[config.mk]
export PLATFORM = ihp-sg13g2
export DESIGN_NAME = map_select_seq
export DESIGN_NICKNAME = d
export VERILOG_FILES = /design/src/rtl/map_pkg.sv /design/src/rtl/cdc_toggle_sync.sv /design/src/rtl/map_select_seq.sv
export SDC_FILE = /design/constraint.sdc
export NUM_CORES = 1
export LEC_CHECK = 0
export BUFFER_PORTS_ARGS = -buffer_cell sg13g2_buf_2
export CAP_MARGIN = 20
export CELL_PAD_IN_SITES_DETAIL_PLACEMENT = 2
export CELL_PAD_IN_SITES_GLOBAL_PLACEMENT = 2
export CORE_ASPECT_RATIO = 1.2
export CORE_UTILIZATION = 37
export CTS_CLUSTER_DIAMETER = 80
export CTS_CLUSTER_SIZE = 7
export DETAILED_ROUTE_END_ITERATION = 16
export GPL_ROUTABILITY_DRIVEN = 0
export HOLD_SLACK_MARGIN = 0.1
export PLACE_DENSITY = 0.9
export SYNTH_ARGS = -nofsm -noshare
export SYNTH_HDL_FRONTEND = slang
export SYNTH_SLANG_ARGS = --single-unit
[constraint.sdc]
create_clock -name clk -period 2.3 [get_ports clk]
set_input_delay 0.345 -clock clk [delete_from_list [all_inputs] [get_ports clk]]
set_output_delay 0.345 -clock clk [all_outputs]
set_load 0.02 [all_outputs]
[src/rtl/map_pkg.sv]
// Shared types and constants for the mapper-select sequencer.
// Launcher control bits, config register addresses, CPU vectors and FSM states.
package map_pkg;

    typedef struct packed {
        logic ingame_menu;
        logic restore_app;
        logic start_app;
        logic buffer_num;
    } launcher_ctrl_t;

    localparam logic [3:0] REG_MAPPER   = 4'd0;
    localparam logic [3:0] REG_LAUNCHER = 4'd1;

    localparam logic [15:0] VEC_RESET  = 16'hFFFC;
    localparam logic [15:0] VEC_NMI    = 16'hFFFA;
    localparam logic [15:0] VEC_NMI_HI = 16'hFFFB;
    localparam logic [15:0] VEC_RESUME = 16'hFFEB;

    typedef enum logic [1:0] {IDLE, START, MENU, RESUME} seq_state_e;

    // Pending launcher request with the highest priority decides the hijack.
    function automatic seq_state_e launch_state(input launcher_ctrl_t c);
        if (c.start_app)   return START;
        if (c.restore_app) return RESUME;
        if (c.ingame_menu) return MENU;
        return IDLE;
    endfunction

endpackage

[src/rtl/cdc_toggle_sync.sv]
// Multi-stage synchronizer for an asynchronous level with a one-clk edge pulse.
// FALL_ONLY=1 pulses on falling edges only; otherwise any edge (toggle protocol).
module cdc_toggle_sync #(
    parameter int SYNC_STAGES = 2,
    parameter bit FALL_ONLY   = 1'b0
) (
    input  logic clk,
    input  logic reset_n,
    input  logic i_d,
    output logic o_pulse
);

    // SYNC_STAGES metastability stages plus one history stage for edge detect.
    logic [SYNC_STAGES:0] r_sync;

    always_ff @(posedge clk or negedge reset_n) begin
        if (!reset_n) r_sync <= '0;
        else          r_sync <= {r_sync[SYNC_STAGES-1:0], i_d};
    end

    generate
        if (FALL_ONLY) begin : g_fall
            assign o_pulse = r_sync[SYNC_STAGES] & ~r_sync[SYNC_STAGES-1];
        end else begin : g_any
            assign o_pulse = r_sync[SYNC_STAGES] ^ r_sync[SYNC_STAGES-1];
        end
    endgenerate

endmodule

[src/rtl/map_select_seq.sv]
// Mapper selection for N mappers: launcher/game select with vector-fetch hijack,
// CPU-reset detection, config-register CDC, PRG/CHR mask generation and status.
module map_select_seq
    import map_pkg::*;
#(
    parameter int MAP_CNT     = 7,
    parameter int ADDR_BITS   = 23,
    parameter int RST_CYCLES  = 255,
    parameter int SYNC_STAGES = 2,
    localparam int SEL_W      = $clog2(MAP_CNT)
) (
    input  logic                 clk,
    input  logic                 reset_n,
    input  logic                 m2,
    input  logic [15:0]          cpu_addr,
    input  logic                 cpu_rw,
    input  logic [15:0]          wr_reg,
    input  logic [3:0]           wr_reg_addr,
    input  logic                 wr_reg_changed,
    input  logic                 launcher_status,
    input  logic [7:0]           joy1,
    output logic [SEL_W-1:0]     select,
    output logic [SEL_W-1:0]     game_select,
    output logic [ADDR_BITS-1:0] prg_mask,
    output logic [ADDR_BITS-1:0] chr_mask,
    output logic [5:0]           map_args,
    output logic [3:0]           launcher_ctrl,
    output logic                 cpu_reset,
    output logic [31:0]          status_reg
);

    localparam int CNT_W = $clog2(RST_CYCLES + 1);

    logic w_m2_fall, w_wr_pulse, w_cpu_reset;

    cdc_toggle_sync #(.SYNC_STAGES(SYNC_STAGES), .FALL_ONLY(1'b1)) u_m2_sync (
        .clk(clk), .reset_n(reset_n), .i_d(m2), .o_pulse(w_m2_fall)
    );

    cdc_toggle_sync #(.SYNC_STAGES(SYNC_STAGES), .FALL_ONLY(1'b0)) u_wr_sync (
        .clk(clk), .reset_n(reset_n), .i_d(wr_reg_changed), .o_pulse(w_wr_pulse)
    );

    logic [CNT_W-1:0]     r_rst_cnt;
    logic [15:0]          r_addr_q;
    logic                 r_rw_q, r_commit;
    logic [8:0]           r_stat_lo;
    seq_state_e           r_state, w_state_nxt;
    logic [SEL_W-1:0]     r_sel, w_sel_nxt, r_game, w_game_nxt;
    logic [ADDR_BITS-1:0] r_prg, w_prg_nxt, r_chr, w_chr_nxt;
    logic [5:0]           r_args, w_args_nxt;
    logic                 r_err, w_err_nxt;
    launcher_ctrl_t       r_ctrl, w_ctrl_nxt, w_ctrl_wr;

    assign w_cpu_reset = (r_rst_cnt == CNT_W'(RST_CYCLES));

    // MAPPER-write decode: exponent -> masks, index -> game mapper.
    logic [4:0]           w_e, w_idx;
    logic                 w_e_ok, w_idx_ok;
    logic [ADDR_BITS-1:0] w_prg_new, w_chr_new;
    logic [SEL_W-1:0]     w_game_new;

    assign w_e        = wr_reg[9:5];
    assign w_idx      = wr_reg[4:0];
    assign w_e_ok     = (int'(w_e) < ADDR_BITS);
    assign w_idx_ok   = (w_idx != 5'd0) && (int'(w_idx) < MAP_CNT);
    assign w_prg_new  = w_e_ok ? ((ADDR_BITS'(1) << w_e) - ADDR_BITS'(1)) : '1;
    assign w_chr_new  = w_e_ok ? (ADDR_BITS'(1) << w_e) : '0;
    assign w_game_new = w_idx_ok ? w_idx[SEL_W-1:0] : '0;
    assign w_ctrl_wr  = launcher_ctrl_t'(wr_reg[3:0]);

    always_comb begin
        w_state_nxt = r_state;
        w_sel_nxt   = r_sel;
        w_game_nxt  = r_game;
        w_prg_nxt   = r_prg;
        w_chr_nxt   = r_chr;
        w_args_nxt  = r_args;
        w_err_nxt   = r_err;
        w_ctrl_nxt  = r_ctrl;
        if (w_cpu_reset) begin
            w_state_nxt = IDLE;
            w_sel_nxt   = '0;
            w_game_nxt  = '0;
            w_prg_nxt   = '0;
            w_chr_nxt   = '0;
            w_args_nxt  = '0;
            w_ctrl_nxt  = '0;
        end else begin
            if (w_wr_pulse && wr_reg_addr == REG_MAPPER) begin
                w_game_nxt = w_game_new;
                w_prg_nxt  = w_prg_new;
                w_chr_nxt  = w_chr_new;
                w_args_nxt = wr_reg[15:10];
                w_err_nxt  = !(w_e_ok && w_idx_ok);
            end
            // A launcher write overrides any FSM commit landing in the same clk.
            if (w_wr_pulse && wr_reg_addr == REG_LAUNCHER) begin
                w_ctrl_nxt  = w_ctrl_wr;
                w_state_nxt = launch_state(w_ctrl_wr);
            end else if (r_commit && r_rw_q) begin
                case (r_state)
                    START: if (r_addr_q == VEC_RESET) begin
                        w_sel_nxt            = r_game;
                        w_ctrl_nxt.start_app = 1'b0;
                        w_state_nxt          = IDLE;
                    end
                    MENU: if (r_addr_q == VEC_NMI) begin
                        w_sel_nxt = '0;
                    end else if (r_addr_q == VEC_NMI_HI) begin
                        w_ctrl_nxt.ingame_menu = 1'b0;
                        w_state_nxt            = IDLE;
                    end
                    RESUME: if (r_addr_q == VEC_RESUME) begin
                        w_sel_nxt              = r_game;
                        w_ctrl_nxt.restore_app = 1'b0;
                        w_state_nxt            = IDLE;
                    end
                    default: ;
                endcase
            end
        end
    end

    always_ff @(posedge clk or negedge reset_n) begin
        if (!reset_n) begin
            r_rst_cnt <= '0;
            r_addr_q  <= '0;
            r_rw_q    <= 1'b0;
            r_commit  <= 1'b0;
            r_stat_lo <= '0;
            r_state   <= IDLE;
            r_sel     <= '0;
            r_game    <= '0;
            r_prg     <= '0;
            r_chr     <= '0;
            r_args    <= '0;
            r_err     <= 1'b0;
            r_ctrl    <= '0;
        end else begin
            if (w_m2_fall)         r_rst_cnt <= '0;
            else if (!w_cpu_reset) r_rst_cnt <= r_rst_cnt + 1'b1;
            r_commit <= w_m2_fall;
            if (w_m2_fall) begin
                r_addr_q  <= cpu_addr;
                r_rw_q    <= cpu_rw;
                r_stat_lo <= {launcher_status, joy1};
            end
            r_state <= w_state_nxt;
            r_sel   <= w_sel_nxt;
            r_game  <= w_game_nxt;
            r_prg   <= w_prg_nxt;
            r_chr   <= w_chr_nxt;
            r_args  <= w_args_nxt;
            r_err   <= w_err_nxt;
            r_ctrl  <= w_ctrl_nxt;
        end
    end

    // Live-bus hijack switches the mapper inside the vector fetch itself.
    always_comb begin
        select = r_sel;
        if (r_state == START && cpu_rw && cpu_addr == VEC_RESET)
            select = r_game;
        else if (r_state == MENU && cpu_rw && cpu_addr == VEC_NMI)
            select = '0;
    end

    assign game_select   = r_game;
    assign prg_mask      = r_prg;
    assign chr_mask      = r_chr;
    assign map_args      = r_args;
    assign launcher_ctrl = r_ctrl;
    assign cpu_reset     = w_cpu_reset;
    assign status_reg    = {21'd0, r_err, w_cpu_reset, r_stat_lo};

endmodule

==> results of run 1 <==
==> cells in the mapped netlist, drive strengths merged <==
master	number	area, sq um
a21oi	62	562
or4	2	29.0
nand3	28	254
a22oi	1	10.8
and2	8	74.4
nand2	62	454
nor2b	10	94.3
tielo	1	7.26
nand4	23	250
nor2	48	352
o21ai	16	145
a21o	5	63.5
inv	12	67.1
xor2	3	43.5
nor3	11	99.8
and3	3	38.1
or2	2	18.1
mux2	26	472
buf	61	470
nand3b	2	25.4
or3	5	63.5
xnor2	4	58.1
dfrbpq	106	5190
nor4	7	109
nand2b	6	54.4
==> logic make-up after synthesis <==
| family | after synthesis | share of synthesized area |
|---|---|---|
| buffers and inverters | 73 | 0.0596 |
| multiplexers | 26 | 0.0524 |
| XOR/XNOR | 7 | 0.0113 |
| other | 1 | 0.000806 |
| flip-flops | 106 | 0.576 |
| AO/OA/AOI/OAI | 84 | 0.0868 |
| AND/OR/NAND/NOR | 217 | 0.213 |
==> critical path: cells and delay by family (launching register included) <==
kind | cells | cell delay [ns]
flip-flops | 1 | 0.21
buffers and inverters | 3 | 0.38
AND/OR/NAND/NOR | 2 | 0.45
==> layout by cell type (no fill, tap or decap), types with 11 or more instances in the layout <==
master / instances
dfrbpq_1: 106
inv_1: 17
tielo: 21
nand2_1: 61
nand3_1: 28
nor2_1: 47
buf_16: 16
nor3_1: 11
nand4_1: 23
buf_2: 125
mux2_1: 26
buf_1: 59
a21oi_1: 62
o21ai_1: 16
==> routing by layer <==
metal | routed length (um) | track usage
Metal2 | 13500 | 0.235
Metal3 | 8500 | 0.111
Metal4 | 351 | 0.00159
Metal5 | 11 | 0
==> sequential cells by signal, summed over array words and instances (netlist names) <==
name and flops:
chr_mask 23, game_select 3, launcher_ctrl 4, map_args 6, prg_mask 23, r_addr_q 16
r_commit 1, r_err 1, r_rst_cnt 8, r_rw_q 1, r_sel 3, r_stat_lo 9
r_state 2, u_m2_sync.r_sync 3, u_wr_sync.r_sync 3
==> path summary, 6_finish.rpt <==
check	slack [ns]	end	start	cells after the start
worst max register to register	0.63	chr_mask[13]	u_wr_sync.r_sync[1]	7
worst max-delay path	0.62	cpu_reset	r_rst_cnt[2]	5
worst min register to register	0.20	u_m2_sync.r_sync[1]	u_m2_sync.r_sync[0]	0
worst min-delay path	0.13	u_wr_sync.r_sync[0]	wr_reg_changed	1
max in group asynchronous	1.32	r_sel[0]	reset_n	4
min in group asynchronous	0.27	prg_mask[13]	reset_n	1
==> stage by stage <==
step | util | total power, uW
after floorplan | - | 3300
after global placement | 0.434 | 3570
after detailed placement | 0.434 | 3610
after CTS | 0.467 | 5210
after global routing | 0.467 | 5350
final | 0.467 | 5170
==> final cells by class <==
class	instances	area (sq um)
repair buffers	184	1560
multi-input cells	334	3270
flip-flops and latches	106	5190
fillers	1502	12600
inverters	12	67.1
tie cells	21	152
clock inverters	6	32.7
clock buffers	17	749
==> power by group through the flow <==
stage                     clock (uW)  sequential (uW)  combinational [uW]
final                           1580             2950                 632
after global routing            1680             2980                 692
after CTS                       1610             2960                 640
after detailed placement           0             2980                 633
after global placement             0             2970                 605
after floorplan                    0             3030                 267
==> results.md, run 1 <==
- Peak supply drop: 6.14 mV
- Slew @ Worst Pin: 0.392 ns
- Netlist cell types: 33
- Clock Tree Buf Depth: 2
- Die area: 36500 sq um
- Yosys warning count: 1
- Htree depth: 4
- Share of cells above drive strength 1: 0.221
- Global-route wire length before repair: 34300 um
- Seq cells post-synth: 106
- Vias in the first global route: 4523
- RSZ-0062 raised after global routing: false
- Max-fanout violation count: 1
- Hold buffers post-CTS: 0
- Nets: 726
- Drt initial violations: 236
- Post-cts gate resize count: 0
- Setup TNS: 0 ns
- Sw Ratio: 0.198
- Post-route design area: 11000 sq um
- Clk sinks: 106
- Port Buf Inserts: 123
- Core ar.: 23600 sq um
- Outcome: complete, but fails checks
- Placement Setup Slack: 0.468 ns
- Clk pwr share: 0.306
- Finished Layout Cells: 680
- WL final: 22400 um
- Antenna-violating nets left: 0
- CP max stage delay: 0.31 ns
- Synth Cell Area: 9010 sq um
- Setup bufs post-CTS: 0
- Pins over their slew limit: 0
- Placed insts: 657
- TritonCTS clock tree: done
- Final hold violation count: 0
- Worst Skew: 0.00560 ns
- Comb power frac: 0.122
- CP max-delay cell: or4_1
- Max Clock Freq: 595 MHz
- DRC viols: 0
- Startpoint types: flip-flop
- Routed len/inst: 32.9 um
- Initial antenna violation count: 0
- Starting Density: 0.381
- Setup ws final: 0.618 ns
- CP Cell Sequence: nand3_1 > or4_1 > inv_2 > buf_1 > buf_2
- Placed Area: 10200 sq um
- Hold slack: 0.135 ns
- CP Capture Type: primary output
- Well Taps: 0
- # diodes: 0
- Arrival @ worst endpoint: 1.34 ns
- Skew-Pair Late Insertion Delay: 0.30 ns
- Final Critical Period: 1.68 ns
- GRT Total Usage: 0.0836
- Power Density: 469 nW/um^2
- Period utilization: 0.731
- Psw: 1030 uW
- Reg clk slew, reported paths: 0.03 ns
- HP Class: input pin to flip-flop
- Row count: 44
- Pre-antenna DRT Iters: 4
- P_leak: 0.837 uW
- Vias: 4194
- Pin count of the biggest net entering global routing: 17
- Critical path class: flip-flop to primary output
- Grt ovf: 0
- DIE WIDTH: 177 um
- Post-DP HPWL: 17700 um
- Die Ht: 206 um
- Via density: 6.17
- Slew Limit Headroom: 0.844
- Cell count after synthesis: 514
- Avg Inst Size Synth: 17.5 sq um
- Synth-to-Final Area Change: 22.4%
- Failing checks: fanout limit
- # Max-Cap Violations: 0
- IO Pins: 145
- Crit Path Max Fanout: 8
- Sequential power share: 0.572
- Sequential share of the synthesized area: 0.576
- Root Driver: buf_8
- Setup-failing EPs final: 0
- P_int: 4140 uW
- Critical Path RT: 1.96 ns
- Num CTS Buffers: 17
No activity file was read; power rests on OpenSTA's default activity.
==> inputs of run 2 (changes only) <==
CORE_UTILIZATION = 35   (was 37)
PLACE_DENSITY = 0.86   (was 0.9)
clock period = 1.8 ns   (was 2.3 ns; I/O delays follow)
==> run 2 against run 1 <==
The flow still finishes with violations (fanout limit). Register-to-register slack worse by 0.33 ns. Clock power is 28% higher. Cell area grew 0.92%. Sequential power up 28%. Combinational power increased by 31%. Global-route usage shrank 0.31 points. Setup slack worse by 0.41 ns. Utilization is 2.8 points lower. Sequential cell count is the same. Final cell count grew 1.2%.
==> results.md, run 2 (synthesis gave the netlist of run 1 again) <==
- Most frequent cells in the layout: 130 x buf_2, 106 x dfrbpq_1, 62 x a21oi_1, 61 x nand2_1, 59 x buf_1
- Clk sinks: 106
- P_int: 5300 uW
- GRT Total Usage: 0.0805
- Skew-Pair Late Insertion Delay: 0.30 ns
- Core ar.: 25400 sq um
- Die area: 38200 sq um
- Slew @ Worst Pin: 0.400 ns
- HP Class: input pin to flip-flop
- Row count: 46
- Crit Path Max Fanout: 6
- Clock Tree Buf Depth: 2
- Grt ovf: 0
- Sw Ratio: 0.200
- Die Ht: 211 um
- Vias in the first global route: 4642
- Period utilization: 0.885
- Via density: 6.16
- Pins over their slew limit: 0
- Clk pwr share: 0.305
- Placed Area: 10300 sq um
- CP Capture Type: primary output
- Worst Skew: 0.00601 ns
- Post-route design area: 11100 sq um
- Drt initial violations: 164
- Final Critical Period: 1.59 ns
- P_leak: 0.938 uW
- Setup TNS: 0 ns
- Routed wl Metal4: 246 um
- Routed len/inst: 33.3 um
- Sequential power share: 0.570
- Slew Limit Headroom: 0.840
- Bufs and invs on worst path: 3
- Outcome: complete, but fails checks
- Most common library cell in the layout ignoring fill and taps: buf_2
- Htree depth: 4
- Synth-to-Final Area Change: 23.5%
- Post-cts gate resize count: 0
- Routed length on Metal2: 13900 um
- Arrival @ worst endpoint: 1.32 ns
- Power Total: 6630 uW
- Port Buf Inserts: 123
- Critical Path RT: 1.53 ns
- Hold slack: 0.150 ns
- CP max-delay cell: dfrbpq_1
- Vias: 4241
- Nets: 734
- DIE WIDTH: 181 um
- Pre-antenna DRT Iters: 4
- Hold buffers post-CTS: 2
- Critical path class: flip-flop to primary output
- # Max-Cap Violations: 0
- Reg clk slew, reported paths: 0.03 ns
- Max-fanout violation count: 1
- Setup-failing EPs final: 0
- TritonCTS clock tree: done
- Cell family with most CP delay: buffers and inverters
- Setup bufs post-CTS: 0
- Metal3 wire len: 8820 um
- CP max stage delay: 0.21 ns
- Final hold violation count: 0
- Comb power frac: 0.125
- Well Taps: 0
- RSZ-0062 raised after global routing: false
- Startpoint types: flip-flop
- Peak supply drop: 10.7 mV
- WL final: 22900 um
- Global-route wire length before repair: 34900 um
- Root Driver: buf_8
- Power Density: 595 nW/um^2
- DRC viols: 0
- Fill cells: 1663
- Starting Density: 0.355
- IO Pins: 145
- Psw: 1330 uW
- Initial antenna violation count: 0
- Failing checks: fanout limit
- Pin count of the biggest net entering global routing: 17
- CP Cell Sequence: buf_1 > inv_1 > nor2_1 > nand3b_1 > a21o_1 > nand2_1 > o21ai_1 > buf_2
- Antenna-violating nets left: 0
- Share of cells above drive strength 1: 0.227
- Max Clock Freq: 627 MHz
- Num CTS Buffers: 17
- Post-DP HPWL: 18400 um
- Layout Utilization: 0.439
- # diodes: 0
==> run 2: final timing paths <==
| kind | from | end | slack [ns] | cells after the start |
|---|---|---|---|---|
| max | r_state[1] | select[1] | 0.21 | 8 |
| min | wr_reg[14] | map_args[4] | 0.15 | 3 |
| max reg2reg | u_wr_sync.r_sync[1] | chr_mask[17] | 0.30 | 7 |
| min reg2reg | u_wr_sync.r_sync[0] | u_wr_sync.r_sync[1] | 0.20 | 0 |
| max in group asynchronous | reset_n | r_addr_q[6] | 1.03 | 3 |
| min in group asynchronous | reset_n | prg_mask[12] | 0.23 | 1 |
==> run 2: power by group through the flow <==
stage	combinational, uW	sequential (uW)	clock, uW
4_1_cts	837	3780	2050
6_report	827	3780	2020
3_5_place_dp	827	3800	0
5_1_grt	902	3800	2140
3_3_place_gp	792	3790	0
2_1_floorplan	341	3880	0
==> run 2: stage by stage <==
step	setup slack, ns	std cells
2_1_floorplan	0.538	534
3_3_place_gp	0.316	663
3_5_place_dp	0.220	663
4_1_cts	0.174	688
5_1_grt	0.0460	688
6_report	0.206	688
==> run 2: final cells by class <==
class                      count  area [sq um]  area share
clock buffer                  17           749      0.0673
inverter                      12          67.1     0.00603
multi-input combinational    334          3270       0.294
tie                           21           152      0.0137
sequential                   106          5190       0.467
timing repair buffer         192          1660       0.149
clock inverter                 6          32.7     0.00293
==> run 2: layer usage <==
| layer | up-vias | part of all wire | global-route usage |
|---|---|---|---|
| Metal3 | 26 | 0.38 | 0.108 |
| Metal2 | 2073 | 0.60 | 0.228 |
| Metal1 | 2142 | - | - |
| Metal5 | - | 0 | 0 |
| Metal4 | 0 | 0.011 | 0.000942 |
==> run 2: worst min-delay path, cell delays in order <==
cell and delay (ns):
buf_2 0.06, nand2_1 0.03, a21oi_1 0.05
==> inputs of run 3 (changes only) <==
CTS_BUF_LIST = sg13g2_buf_8   (was unset)
==> run 3 against run 2 <==
The flow still finishes with violations (fanout limit). Critical path type unchanged. Cell area shrank 3.1%. Sequential share of layout area grew 1.5 points. Sequential power is essentially flat. Clock power shrank 38%. Non-clock buffer count is the same. Combinational power shrank 0.7%.
==> results.md, run 3 (synthesis gave the netlist of run 1 again) <==
- Starting Density: 0.355
- Power Total: 5860 uW
- Share of cells above drive strength 1: 0.227
- Well Taps: 0
- Pre-antenna DRT Iters: 5
- Critical path class: flip-flop to primary output
- RSZ-0062 raised after global routing: false
- Setup-failing EPs final: 0
- Skew-Pair Late Insertion Delay: 0.23 ns
- Antenna-violating nets left: 0
- Peak supply drop: 7.87 mV
- Core ar.: 25400 sq um
- Post-route design area: 10800 sq um
- Max Clock Freq: 665 MHz
- Worst r2r src: u_wr_sync.r_sync[1]
- Clk sinks: 106
- Failing checks: fanout limit
- Power Density: 543 nW/um^2
- Initial antenna violation count: 0
- Drt initial violations: 159
- CP Capture Type: primary output
- Metal3 GRT Util: 0.106
- Worst Setup EP: select[1]
- Clock Tree Buf Depth: 2
- Period utilization: 0.836
- # diodes: 0
- Most common library cell in the layout ignoring fill and taps: buf_2
- Setup TNS: 0 ns
- Setup bufs post-CTS: 0
- Gr busiest metal: Metal2
- Port Buf Inserts: 123
- Outcome: complete, but fails checks
- Root Driver: buf_8
- Hold slack: 0.197 ns
- Num CTS Buffers: 17
- DRC viols: 0
- R2r setup slk: 0.30 ns
- Grt Metal2 use: 0.222
- Synth-to-Final Area Change: 19.7%
- Final Critical Period: 1.50 ns
- GRT Total Usage: 0.0790
- Placed Area: 10300 sq um
- Vias: 4218
- Arrival @ worst endpoint: 1.23 ns
- Max-fanout violation count: 1
- Global-route wire length before repair: 34300 um
- Routed len/inst: 32.6 um
- Via density: 6.13
- HP Class: flip-flop to flip-flop
- TritonCTS clock tree: done
- Setup crit start: r_state[1]
- Slew Limit Headroom: 0.846
- Die area: 38200 sq um
- Most frequent cells in the layout: 130 x buf_2, 106 x dfrbpq_1, 62 x a21oi_1, 61 x nand2_1, 59 x buf_1
- # Max-Cap Violations: 0
- Grt ovf: 0
- Crit Path Max Fanout: 6
- Hold buffers post-CTS: 0
- Critical Path RT: 1.53 ns
- Pin count of the biggest net entering global routing: 17
- Htree depth: 4
- P_leak: 0.952 uW
- Slew @ Worst Pin: 0.387 ns
- Post-DP HPWL: 18400 um
- Reg clk slew, reported paths: 0.03 ns
- Final hold violation count: 0
- Startpoint types: flip-flop
- Row count: 46
- Die Ht: 211 um
- R2r endpoint: chr_mask[17]
- Vias in the first global route: 4629
- Pins over their slew limit: 0
- Worst R2R Path Depth: 7
- DIE WIDTH: 181 um
- WL final: 22400 um
- Nets: 734
- Worst Skew: 0.00527 ns
- IO Pins: 145
- GR Util Metal4: 0.00177
- Post-cts gate resize count: 0
-- run 3: where the power goes --
part / internal (uW) / switching (uW)
registers: 3620 / 158
logic: 340 / 480
clock network: 699 / 563
total: 4650 / 1200
-- run 3: layer usage --
metal   vias to the layer above  wire length, um
Metal2                     2031            13300
Metal1                     2142                -
Metal5                        -                0
Metal4                        0              470
Metal3                       45             8700
-- run 3: worst min-delay path by stage --
stage,depth (start not counted),end,from
floorplan,0,u_m2_sync.r_sync[1],u_m2_sync.r_sync[0]
global placement,0,u_m2_sync.r_sync[1],u_m2_sync.r_sync[0]
detailed placement,0,u_m2_sync.r_sync[1],u_m2_sync.r_sync[0]
CTS,1,u_wr_sync.r_sync[0],wr_reg_changed
global route,3,map_args[4],wr_reg[14]
finish,0,u_wr_sync.r_sync[1],u_wr_sync.r_sync[0]
-- run 3: critical path: stages, from the launching register on --
cell      delay [ns]
dfrbpq_1        0.21
buf_1           0.14
inv_1           0.07
nor2_1          0.12
nand3b_1        0.11
a21o_1          0.15
nand2_1         0.05
o21ai_1         0.05
buf_2           0.11
-- run 3: metrics by stage --
stage               worst slack, ns  instances   util
CTS                           0.261        686  0.424
floorplan                     0.538        534      -
global route                  0.133        688  0.425
detailed placement            0.220        663  0.407
global placement              0.316        663  0.407
finish                        0.296        688  0.425
-- run 3: final cells by class --
type | count | area, sq um
Clock buffer | 17 | 401
Tie cell | 21 | 152
Clock inverter | 6 | 32.7
Timing Repair Buffer | 192 | 1660
Fill cell | 1678 | 14600
Inverter | 12 | 67.1
Sequential cell | 106 | 5190
Multi-Input combinational cell | 334 | 3270
